--- config.mk ---
export PLATFORM = asap7
export DESIGN_NAME = neuron
export DESIGN_NICKNAME = d
export VERILOG_FILES = /design/src/rtl/neuron.sv
export SDC_FILE = /design/constraint.sdc
export NUM_CORES = 1
export LEC_CHECK = 0
export BUFFER_PORTS_ARGS = -buffer_cell BUFx2_ASAP7_75t_R
export CAP_MARGIN = 20
export CORE_ASPECT_RATIO = 1.1
export CORE_MARGIN = 3
export CORE_UTILIZATION = 60
export CORNER = BC
export DETAILED_ROUTE_END_ITERATION = 10
export GPL_TIMING_DRIVEN = 1
export PLACE_DENSITY = 0.78
export REMOVE_ABC_BUFFERS = 1
export SYNTH_ARGS = -nofsm -noshare
export SYNTH_HDL_FRONTEND = slang
export SYNTH_SLANG_ARGS = --single-unit
--- constraint.sdc ---
# times in ps, capacitances in fF
create_clock -name clk -period 950 [get_ports clk]
set_clock_uncertainty 15 [all_clocks]
set_input_delay 47.5 -clock clk [delete_from_list [all_inputs] [get_ports clk]]
set_output_delay 47.5 -clock clk [all_outputs]
set_load 1 [all_outputs]
--- src/rtl/neuron.sv ---
// Pipelined multiply-accumulate neuron: dot product, adder tree, shift, bias add and saturation.
// Define NEURON_RELU_EN to clamp negative results to zero in the output stage.
package cnn1d_pkg;
  localparam int DATA_WIDTH = 16;
endpackage

module neuron #(
  parameter int NUM_INPUTS = 1,
  parameter int DATA_WIDTH = cnn1d_pkg::DATA_WIDTH,
  parameter int FRAC_BITS  = 0
) (
  input  logic                         clk,
  input  logic                         rst,
  output logic                         neuron_ready_in,
  input  logic                         neuron_valid_in,
  input  logic signed [DATA_WIDTH-1:0] neuron_data_in [0:NUM_INPUTS-1],
  input  logic signed [DATA_WIDTH-1:0] neuron_weights [0:NUM_INPUTS-1],
  input  logic signed [DATA_WIDTH-1:0] neuron_bias,
  input  logic                         neuron_ready_out,
  output logic                         neuron_valid_out,
  output logic signed [DATA_WIDTH-1:0] neuron_data_out
);

  localparam int K      = $clog2(NUM_INPUTS);
  localparam int PROD_W = 2 * DATA_WIDTH;
  localparam int SUM_W  = PROD_W + K + 1;
  localparam int HALF_N = (NUM_INPUTS + 1) / 2;

  localparam logic signed [SUM_W-1:0] SAT_MAX =
    {{(SUM_W - DATA_WIDTH + 1){1'b0}}, {(DATA_WIDTH - 1){1'b1}}};
  localparam logic signed [SUM_W-1:0] SAT_MIN =
    {{(SUM_W - DATA_WIDTH + 1){1'b1}}, {(DATA_WIDTH - 1){1'b0}}};

  // Number of live operands at a given tree level (level 0 holds the products).
  function automatic int level_count(input int lv);
    return (NUM_INPUTS + (1 << lv) - 1) >> lv;
  endfunction

  function automatic int pair_hi(input int j);
    return (2 * j + 1 < NUM_INPUTS) ? 2 * j + 1 : 2 * j;
  endfunction

  logic signed [SUM_W-1:0]      tree        [0:K][0:NUM_INPUTS-1];
  logic signed [DATA_WIDTH-1:0] stage_bias  [0:K];
  logic        [K:0]            stage_valid;
  logic signed [PROD_W-1:0]     product     [0:NUM_INPUTS-1];
  logic signed [SUM_W-1:0]      shifted;
  logic signed [SUM_W-1:0]      biased;
  logic signed [DATA_WIDTH-1:0] saturated;
  logic signed [DATA_WIDTH-1:0] activated;
  logic                         enable;

  assign enable          = !neuron_valid_out || neuron_ready_out;
  assign neuron_ready_in = enable && !rst;

  // Operands are sign-extended to full product width so the multiply is exact.
  always_comb begin
    for (int i = 0; i < NUM_INPUTS; i++) begin
      product[i] = $signed(
        {{DATA_WIDTH{neuron_data_in[i][DATA_WIDTH-1]}}, neuron_data_in[i]} *
        {{DATA_WIDTH{neuron_weights[i][DATA_WIDTH-1]}}, neuron_weights[i]});
    end
  end

  always_comb begin
    shifted   = tree[K][0] >>> FRAC_BITS;
    biased    = shifted + $signed({{(SUM_W - DATA_WIDTH){stage_bias[K][DATA_WIDTH-1]}},
                                   stage_bias[K]});
    saturated = biased[DATA_WIDTH-1:0];
    if (biased > SAT_MAX) begin
      saturated = SAT_MAX[DATA_WIDTH-1:0];
    end else if (biased < SAT_MIN) begin
      saturated = SAT_MIN[DATA_WIDTH-1:0];
    end
`ifdef NEURON_RELU_EN
    activated = saturated[DATA_WIDTH-1] ? '0 : saturated;
`else
    activated = saturated;
`endif
  end

  // The whole pipeline shares one enable, so a downstream stall freezes every stage at once.
  always_ff @(posedge clk or posedge rst) begin
    if (rst) begin
      stage_valid      <= '0;
      neuron_valid_out <= 1'b0;
      neuron_data_out  <= '0;
      for (int lv = 0; lv <= K; lv++) begin
        stage_bias[lv] <= '0;
        for (int j = 0; j < NUM_INPUTS; j++) begin
          tree[lv][j] <= '0;
        end
      end
    end else if (enable) begin
      stage_valid[0] <= neuron_valid_in;
      if (neuron_valid_in) begin
        stage_bias[0] <= neuron_bias;
        for (int i = 0; i < NUM_INPUTS; i++) begin
          tree[0][i] <= {{(SUM_W - PROD_W){product[i][PROD_W-1]}}, product[i]};
        end
      end
      for (int lv = 1; lv <= K; lv++) begin
        stage_valid[lv] <= stage_valid[lv-1];
        stage_bias[lv]  <= stage_bias[lv-1];
        for (int j = 0; j < HALF_N; j++) begin
          if (2 * j + 1 < level_count(lv - 1)) begin
            tree[lv][j] <= tree[lv-1][2*j] + tree[lv-1][pair_hi(j)];
          end else if (2 * j < level_count(lv - 1)) begin
            tree[lv][j] <= tree[lv-1][2*j];
          end else begin
            tree[lv][j] <= '0;
          end
        end
      end
      neuron_valid_out <= stage_valid[K];
      if (stage_valid[K]) begin
        neuron_data_out <= activated;
      end
    end
  end

endmodule

=== After elaboration in Yosys (flattened, before gate mapping) ===
Cells that the tools add are included.

* Add/subtract/negate cells: 1
* Shift-type cells: 0
* $lt $le $gt $ge: 2
* Div/mod/pow operators: 0
* Bitwise gates (word level): 0
* Equality and inequality tests: 0
* Mux-type cells: 2
* Multipliers: 1
* Reductions and logical operators: 6

{| class="wikitable"
|+ Operators by type and width
! kind !! count
|-
| adder 32 x 16 -> 33 bit || 1
|-
| greater-than comparator 33 x 16 -> 1 bit, second input constant || 1
|-
| < comparator 33 x 16 -> 1 bit, second input constant || 1
|-
| multiplier 16 x 16 -> 32 bit || 1
|-
| 2-to-1 mux 16 bit || 2
|-
| AND reduction 2 bit || 2
|-
| zero test 1 bit || 2
|-
| logical AND 1 bit || 1
|-
| logical OR 1 bit || 1
|}

* Memory bits (writable): 0
* Flip-flop bits (word level): 66
* Latch bits: 0
* Memories kept: 0
* Bits in read-only memories: 0

=== Depth between registers and ports, before layout ===
Gate-level depths: netlist (run 1).

* Word-level depth: 4
* Gate-level depth with buffers: 29
* Gate-level depth less buffers: 28

=== Worst setup path after synthesis (run 1) ===
Ideal clock, no wire load.

* Path kind: input -> register
* Start: input neuron_weights[1] (netlist bit)
* End: register tree (netlist bit shifted[30])
* Buffers on the path: 2
* Stages on the path: 29
* Setup time: 5.7 ps
* Data required time: 929.3 ps
* Slack: 176.8 ps
* Arrival: 752.5 ps
* Cell sequence: BUFx2 > BUFx2 > AND2x2 > FAx1 > XOR2x2 > XOR2x2 > FAx1 > INVx1 > FAx1 > INVx1 > AND3x1 > NAND3x1 > OA211x2 > AND2x2 > MAJx2 > INVx1 > FAx1 > MAJx2 > AO21x1 > AO221x1 > OA21x2 > OA21x2 > AO221x1 > OA211x2 > MAJx2 > MAJx2 > MAJx2 > AND4x1 > OR3x1

* Cells in the longest elaborated chain, start to end: 1

{| class="wikitable"
|+ RTL lines
! what !! RTL line !! RTL
|-
| start: declaration || 17 || <nowiki>input logic signed [DATA_WIDTH-1:0] neuron_weights [0:NUM_INPUTS-1],</nowiki>
|-
| multiplier 16 x 16 -> 32 bit || 60 || <nowiki>{{DATA_WIDTH{neuron_data_in[i][DATA_WIDTH-1]}}, neuron_data_in[i]} *</nowiki>
|-
| end signal: indexed assignment || 99 || <nowiki>tree[0][i] <= {{(SUM_W - PROD_W){product[i][PROD_W-1]}}, product[i]};</nowiki>
|-
| end signal: indexed assignment || 107 || <nowiki>tree[lv][j] <= tree[lv-1][2*j] + tree[lv-1][pair_hi(j)];</nowiki>
|-
| end signal: indexed assignment || 109 || <nowiki>tree[lv][j] <= tree[lv-1][2*j];</nowiki>
|-
| end: declaration || 43 || <nowiki>logic signed [SUM_W-1:0] tree [0:K][0:NUM_INPUTS-1];</nowiki>
|}

No other way between the ends.
A chain may end at the register's enable or synchronous reset.

=== Worst setup path after layout (run 1) ===
Ends and elaborated chain as after synthesis.

==> out/metrics.sh, run 1 <==
WORSTMARGINPINSLEW_PS=172.2
SYN_TO_FINAL_GROWTH_PCT=3.471
ARRIVAL_PS=786
IO_BUFFERS=69
ROUTE.ANTENNA.REMAINING_NETS=0
SYN-INSTANCE-COUNT=1888
TIMING.MAX_CAP.VIOLATIONS=0
WORSTSETUPSTARTPOINTTYPE='input port'
NETLIST.AREA_LEADER.SHARE_PCT=22.23
PLACEABLECOREAREA_UM2=351.7
WORST_HOLD_SLACK_PS=7.382
TIMING_MAX_TRANSITION_VIOLATIONS_FINAL=0
FLOORPLAN.DIE.WIDTH_UM=24.12
CTS_MADE_BUFFERS=9
CTS_HTREE_LEVELS=3
SEQ_AREA_FRAC_SYNTH_PCT=11.54
SYNTH.DISTINCT_CELLS=46
GRT_PASS1_VIAS=14186
FLOORPLAN.ROWS=72
FIN_SETUP_TNS_PS=0
FINAL_CRITICAL_PATH_SHARE_OF_THE_CLOCK_PERIOD_PCT=80.85
DP.FINAL_HPWL_UM=3358
SYNTH-MAIN-FF-CELL='DFFASRHQNx1_ASAP7_75t_R'
OUTCOME='complete, no violations'
WL_PER_CELL_UM=1.846
FMAX_MHz=1302
WORST_SLEW_MARGIN_REL_PCT=46.18
CTS_ROOT_BUFFER='BUFx4_ASAP7_75t_R'
CRITICAL_PATH.MAX_FANOUT=22
ROUTED_WIRELENGTH_UM=3873
POST_CTS_RESIZED=0
FINISH.UTILIZATION_PCT=63.77
HOLDCRITPATHCLASS='input port to asynchronous set/reset pin'
REG2REG_SLACK_PS=378
FINALHOLDVIOLATIONS=0
VIAS_PER_CELL=6.801
GRT_PASS1_WL_UM=6617
DRT_FIRST_PASS_ITERS=4
ANTENNA_CELLS=0
SYNTH.CELL_AREA_UM2=216.7
SYNTHTOPCELLSBYAREA='FAx1_ASAP7_75t_R (22%), DFFASRHQNx1_ASAP7_75t_R (12%), AND2x2_ASAP7_75t_R (11%)'
NUM-FILL-CELLS=1847
DR_TOTAL_VIAS=14269
CTS_BUFFER_DEPTH=2
GRT_OVERFLOW_TOTAL=0
FINAL_LAYOUT_SIZE_SUFFIX_GT1_SHARE_PCT=40.23
CLK-INSERTION-DELAY-LATE_PS=48
CTS_SETUP_BUFFERS=0
DPL_WORST_SLACK_PS=137.8
CTS_CLK_PIN_SLEW_WORST_PATHS_PS=16
YOSYS_REGISTER_BITS=66
POST-ROUTE-DRC-COUNT=0
GRT_MAX_DEGREE=48
FLOORPLAN.DIE.HEIGHT_UM=25.93
FINALWORSTSETUPSLACK_PS=181.9
PATH_CLASS='input port to register'
SETUP_VIOLATIONS=0
FIN_NETS=2237
FLOORPLAN.INITIALDENSITY_PCT=61.63
TRITONCTS='done'
CP.REQUIRED_PS=968
GP_CONGESTION=0.5859
SYNTH_ASYNC_SR_FLOP_SHARE_PCT=100.0
IO_PINS=70
DRT_ITER0_MARKERS=440
CP-END-KIND='register'
YOSYS.AREA.TOP_TYPE='FAx1_ASAP7_75t_R'
CTSHOLDBUFFERS=15
YOSYS_WARNINGS=1
RSZ0062_AT_GRT='no'
DIE_OUTLINE_AREA_UM2=625.5
GROUTE.USAGE.OVERALL_PCT=7.678
CTS.SINK_COUNT=66
POST-ROUTE-MIN-PERIOD_PS=768.1
SYNTH_AREA_PER_CELL_UM2=0.1148
cells in the final DEF, fill, tap and decap left out, drive strengths merged, types with 3 or more instances in the layout:
master,n
TIEHI,66
XNOR2,114
BUF,100
AO211,5
OA21,74
XOR2,75
AND4,16
AO21,42
OA211,37
AND2,268
MAJ,49
AO221,10
OA31,3
OAI21,10
NAND2,98
AOI21,28
OR2,42
OR4,13
OR3,32
AND3,42
DFFASRHQN,66
OA22,11
AOI211,4
AND5,4
NOR2,63
AO22,3
INV,420
FA,236
AO31,3
NAND3,3
NOR3,3
OR5,6
worst max-delay path, stage by stage:
cell,delay (ps)
BUFx2_ASAP7_75t_R,30
AND2x2_ASAP7_75t_R,30
FAx1_ASAP7_75t_R,65
XOR2x2_ASAP7_75t_R,37
XOR2x2_ASAP7_75t_R,22
FAx1_ASAP7_75t_R,51
INVx1_ASAP7_75t_R,14
FAx1_ASAP7_75t_R,69
INVx1_ASAP7_75t_R,26
AND3x1_ASAP7_75t_R,24
NAND3x1_ASAP7_75t_R,8
OA211x2_ASAP7_75t_R,30
AND2x2_ASAP7_75t_R,16
MAJx2_ASAP7_75t_R,19
INVx1_ASAP7_75t_R,10
FAx1_ASAP7_75t_R,23
MAJx2_ASAP7_75t_R,27
AO21x1_ASAP7_75t_R,18
AO221x1_ASAP7_75t_R,26
OA21x2_ASAP7_75t_R,22
OA21x2_ASAP7_75t_R,21
AO221x1_ASAP7_75t_R,21
OA211x2_ASAP7_75t_R,28
MAJx2_ASAP7_75t_R,22
MAJx2_ASAP7_75t_R,22
MAJx2_ASAP7_75t_R,22
NOR3x1_ASAP7_75t_R,10
OR3x1_ASAP7_75t_R,15
layer usage:
layer / up-vias / wire length [um] / global-route usage (%)
M1: 5285 / - / -
M2: 8133 / 1324 / 16.80
M3: 754 / 2056 / 16.60
M4: 97 / 356 / 1.632
M5: 0 / 135 / 2.008
M6: 0 / 0 / 0
M7: - / 0 / 0
cell usage after synthesis, types with 28 or more instances:
library cell,count
AND3x1_ASAP7_75t_R,42
OR2x2_ASAP7_75t_R,41
BUFx2_ASAP7_75t_R,95
FAx1_ASAP7_75t_R,236
XOR2x2_ASAP7_75t_R,74
OR3x1_ASAP7_75t_R,31
OA211x2_ASAP7_75t_R,37
INVx1_ASAP7_75t_R,416
XNOR2x2_ASAP7_75t_R,109
NOR2x1_ASAP7_75t_R,63
MAJx2_ASAP7_75t_R,49
DFFASRHQNx1_ASAP7_75t_R,66
AO21x1_ASAP7_75t_R,40
OA21x2_ASAP7_75t_R,74
AOI21x1_ASAP7_75t_R,28
AND2x2_ASAP7_75t_R,267
NAND2x1_ASAP7_75t_R,98
cell type report:
cell class	count	area [um^2]	area share [%]
repair buffers	87	6.386	2.847
inverters	417	18.27	8.146
clock inverters	3	0.2624	0.1170
well taps	144	4.199	1.872
clock buffers	13	1.414	0.6306
multi-input cells	1302	165.8	73.94
flip-flops and latches	66	25.02	11.16
tie cells	66	2.887	1.287
state kept, by name, indices dropped and copies added, names as in the netlist:
register          cells
neuron_data_out      16
stage_bias           16
stage_valid           1
shifted              32
neuron_valid_out      1
stage by stage:
stage	cells	cell area, um^2
finish	2098	224.3
global route	2098	224.3
CTS	2098	224.3
detailed placement	2067	221.5
global placement	2067	221.5
floorplan	1851	211.9
kinds of logic (layout without fill, tap and decap cells):
| group | after synthesis | in the layout | synth area share, % |
|---|---|---|---|
| AOI/OAI and AO/OA | 238 | 238 | 12.88 |
| xor gates and xnor gates | 189 | 189 | 14.03 |
| adders and majority gates | 285 | 285 | 25.19 |
| buffers and inverters | 519 | 520 | 11.95 |
| DFF | 66 | 66 | 11.54 |
| other | 1 | 66 | 0.02018 |
| and+or+nand+nor | 590 | 590 | 24.39 |
worst paths after layout:
check / to / depth (start not counted) / startpoint
max: shifted[30] / 28 / neuron_weights[1]
max in group asynchronous: stage_bias[4] / 4 / rst
min in group clk: stage_bias[1] / 3 / neuron_bias[1]
max reg2reg: neuron_data_out[6] / 18 / stage_bias[15]
min reg2reg: neuron_data_out[9] / 1 / neuron_data_out[9]
min: neuron_data_out[1] / 3 / rst
Power of run 1 is not shown: default switching activity piles up to over one toggle a cycle in this logic, so the estimate is an artifact.
==> run 2: changes to the inputs <==
--- a/config.mk
+++ b/config.mk
@@ -9,11 +9,11 @@
 export CAP_MARGIN = 20
 export CORE_ASPECT_RATIO = 1.1
 export CORE_MARGIN = 3
-export CORE_UTILIZATION = 60
+export CORE_UTILIZATION = 58
 export CORNER = BC
 export DETAILED_ROUTE_END_ITERATION = 10
 export GPL_TIMING_DRIVEN = 1
-export PLACE_DENSITY = 0.78
+export PLACE_DENSITY = 0.79
 export REMOVE_ABC_BUFFERS = 1
 export SYNTH_ARGS = -nofsm -noshare
 export SYNTH_HDL_FRONTEND = slang
==> constraint.sdc (replaced) <==
# times in ps, capacitances in fF
create_clock -name clk -period 689 [get_ports clk]
set_clock_uncertainty 15 [all_clocks]
set_input_delay 34.45 -clock clk [delete_from_list [all_inputs] [get_ports clk]]
set_output_delay 34.45 -clock clk [all_outputs]
set_load 1 [all_outputs]
==> run 2 against run 1 <==
Sequential cell count did not move. Wire length up 0.28%. First-iteration DRC count up 8.2%. Global-route usage shrank 0.24 points. Worst hold slack got worse by 3.7 ps. Via count increased by 2.6%. Critical path type unchanged. Sequential share of layout area shrank 0.25 points. Die area is 2.6% higher. Design area rose by 2.3%. Clock-buffer cell count shrank 1. Final cell count rose by 2.9%. Core utilization fell by 1.2 points.
==> out/metrics.sh, run 2 (synthesis gave the netlist of run 1 again) <==
GROUTE.LAYER.M3.USAGE_PCT=15.97  # -0.62 points
GRT_OVERFLOW_TOTAL=0  # unchanged
CRITICAL_PATH.TOP_DELAY_FAMILY='adder cells'
CTS_HTREE_LEVELS=3  # unchanged
PLACEABLECOREAREA_UM2=366.8  # +4.3%
OUTCOME='complete, no violations'
ROUTED_WIRELENGTH_UM=3884  # +0.28%
WORST_SLEW_MARGIN_REL_PCT=55.54  # +9.4 points
DP.FINAL_HPWL_UM=3398  # +1.2%
FLOORPLAN.DIE.WIDTH_UM=24.43  # +1.3%
POST-ROUTE-DRC-COUNT=0  # unchanged
CELL_MODE_ON_CRITICAL_PATH='MAJx2_ASAP7_75t_R'
REG2REG_SLACK_PS=170  # -208 ps
FINISH.UTILIZATION_PCT=62.52  # -1.2 points
GRT_PASS1_VIAS=14280  # +0.66%
DRT_FIRST_PASS_ITERS=4  # unchanged
CLK-INSERTION-DELAY-LATE_PS=48  # about the same
FLOORPLAN.INITIALDENSITY_PCT=59.09  # -2.5 points
ARRIVAL_PS=666  # -119 ps
LAYER_WITH_THE_HIGHEST_USAGE_AFTER_GLOBAL_ROUTING='M2'
GRT_PASS1_WL_UM=6625  # +0.12%
TIMING.CRITICAL_PATH.SLOWEST_STAGE_CELL='FAx1_ASAP7_75t_R'
HOLDCRITPATHCLASS='input port to register'
WORST_R2R_PATH_DEPTH=17  # -1
SYN_TO_FINAL_GROWTH_PCT=5.819
IO_BUFFERS=69  # unchanged
GLOBAL_ROUTE.USAGE.M4_PCT=1.366  # -0.27 points
FLOORPLAN.DIE.HEIGHT_UM=26.27  # +1.3%
POST-ROUTE-MIN-PERIOD_PS=648.7
CTS_CLK_PIN_SLEW_WORST_PATHS_PS=18  # +2 ps
RSZ0062_AT_GRT='no'
STAGE_DELAY_OF_THE_SLOWEST_CELL_ON_THE_CRITICAL_PATH_PS=50  # -19 ps
VIAS_PER_CELL=6.783  # -0.26%
DIE_OUTLINE_AREA_UM2=641.9  # +2.6%
WORSTMARGINPINSLEW_PS=142.3  # -29.96 ps
FIN_NETS=2294  # +2.5%
DRT_ITER0_MARKERS=476  # +8.2%
LARGEST_REGISTER_FFS=32  # unchanged
TIMING_MAX_TRANSITION_VIOLATIONS_FINAL=0  # unchanged
FINAL_COMMON_CELL='INVx1_ASAP7_75t_R'
LAUNCH_POINT_OF_THE_WORST_REG_TO_REG_PATH='shifted[5]'
PATH_CLASS='input port to register'
HOLDCRITSTARTPOINT='neuron_weights[0]'
GRTUSAGEM2_PCT=17.00  # +0.20 points
GROUTE.USAGE.OVERALL_PCT=7.441  # -0.24 points
CRITICAL_PATH.MAX_FANOUT=6  # -73%
IO_PINS=70  # unchanged
FINAL_LAYOUT_SIZE_SUFFIX_GT1_SHARE_PCT=41.92  # +1.7 points
SETUP_VIOLATIONS=0  # unchanged
CTS_ROOT_BUFFER='BUFx4_ASAP7_75t_R'
CTS_MADE_BUFFERS=9  # unchanged
FMAX_MHz=1541
CP-STARTPOINT='neuron_data_in[3]'
TIMING.MAX_CAP.VIOLATIONS=0  # unchanged
FINAL_CRITICAL_PATH_SHARE_OF_THE_CLOCK_PERIOD_PCT=94.15
WL_PER_CELL_UM=1.799  # -2.5%
DR_TOTAL_VIAS=14645  # +2.6%
CP.REQUIRED_PS=707  # -261 ps
ANTENNA_CELLS=0  # unchanged
GRT_MAX_DEGREE=52  # +8.3%
ROUTE.ANTENNA.REMAINING_NETS=0  # unchanged
GP_CONGESTION=0.5926  # +1.1%
MIN_DELAY_PATH_DEPTH=3
FLOORPLAN.ROWS=74  # +2.8%
LAYOUT_COMMON_CELLS='INVx1_ASAP7_75t_R (415), AND2x2_ASAP7_75t_R (267), FAx1_ASAP7_75t_R (236), XNOR2x2_ASAP7_75t_R (109), BUFx2_ASAP7_75t_R (101)'
PATH_BUF_INV=4  # unchanged
HOLDPATHEND='shifted[0]'
CTS_SETUP_BUFFERS=0  # unchanged
CTS_BUFFER_DEPTH=2  # unchanged
TIMING.RR.END='neuron_data_out[5]'
CTS.SINK_COUNT=66  # unchanged
TRITONCTS='done'
CP-END-KIND='register'
FINALHOLDVIOLATIONS=0  # unchanged
WORSTSETUPSTARTPOINTTYPE='input port'
[run 2: changes by cell type in the layout (fill, tap and decap cells not counted)]
cell | before | now
BUFx3_ASAP7_75t_R | 3 | 43
INVx4_ASAP7_75t_R | 1 | 0
BUFx12_ASAP7_75t_R | 0 | 2
BUFx2_ASAP7_75t_R | 86 | 101
BUFx8_ASAP7_75t_R | 2 | 1
INVx3_ASAP7_75t_R | 1 | 2
INVx5_ASAP7_75t_R | 1 | 2
[run 2: metal layers]
layer / part of all wire (%) / vias to the layer above / wire (um)
M7: 0 / - / 0
M6: 0 / 0 / 0
M5: 2.6 / 0 / 102
M4: 11 / 73 / 413
M3: 52 / 771 / 2037
M2: 34 / 8404 / 1330
M1: - / 5397 / -
[run 2: worst max path at each step]
stage	depth (start not counted)	end
after floorplan	27	shifted[30]
after global placement	28	shifted[30]
after detailed placement	28	shifted[30]
after CTS	28	shifted[30]
after global routing	28	shifted[30]
final	28	shifted[30]
[run 2: through the flow]
step                      setup WS, ps  std cells  hold slack (ps)  TNS [ps]  instance area, um^2
final                            40.28       2159            3.722         0                229.4
after global routing             19.90       2159            1.052         0                229.4
after CTS                        42.35       2159           0.7922         0                229.4
after detailed placement        -6.258       2111            24.62    -6.258                225.1
after global placement          0.5589       2111            24.33         0                225.1
after floorplan                 -24.44       1851            23.04    -36.65                211.9
[run 2: final cells by class]
cell class                      count  area [um^2]
Fill cell                        1911        137.5
Tap cell                          148        4.316
Sequential cell                    66        25.02
Tie cell                           66        2.887
Timing Repair Buffer              144        11.12
Clock buffer                       12        1.560
Multi-Input combinational cell   1302        165.8
Inverter                          417        18.27
Clock inverter                      4       0.3499
[run 2: repair_timing]
| action | CTS | global route |
|---|---|---|
| resized for setup | 0 | 0 |
| hold endpoints to repair | 35 | 0 |
| hold buffers | 32 | 0 |
[run 2: worst reg2reg max path, stage delays in order (launching register included)]
cell                     delay [ps]
DFFASRHQNx1_ASAP7_75t_R          62
XNOR2x1_ASAP7_75t_R              28
OR3x1_ASAP7_75t_R                23
OA211x2_ASAP7_75t_R              30
AO221x1_ASAP7_75t_R              28
AO211x2_ASAP7_75t_R              21
AO21x2_ASAP7_75t_R               21
AND2x2_ASAP7_75t_R               19
OR4x1_ASAP7_75t_R                27
AO21x1_ASAP7_75t_R               17
OAI21x1_ASAP7_75t_R               8
FAx1_ASAP7_75t_R                 48
OR4x1_ASAP7_75t_R                34
AO31x2_ASAP7_75t_R               16
OR5x1_ASAP7_75t_R                34
OA31x2_ASAP7_75t_R               30
OA211x2_ASAP7_75t_R              34
AOI21x1_ASAP7_75t_R              10
Power of run 2 is left out for the same reason.
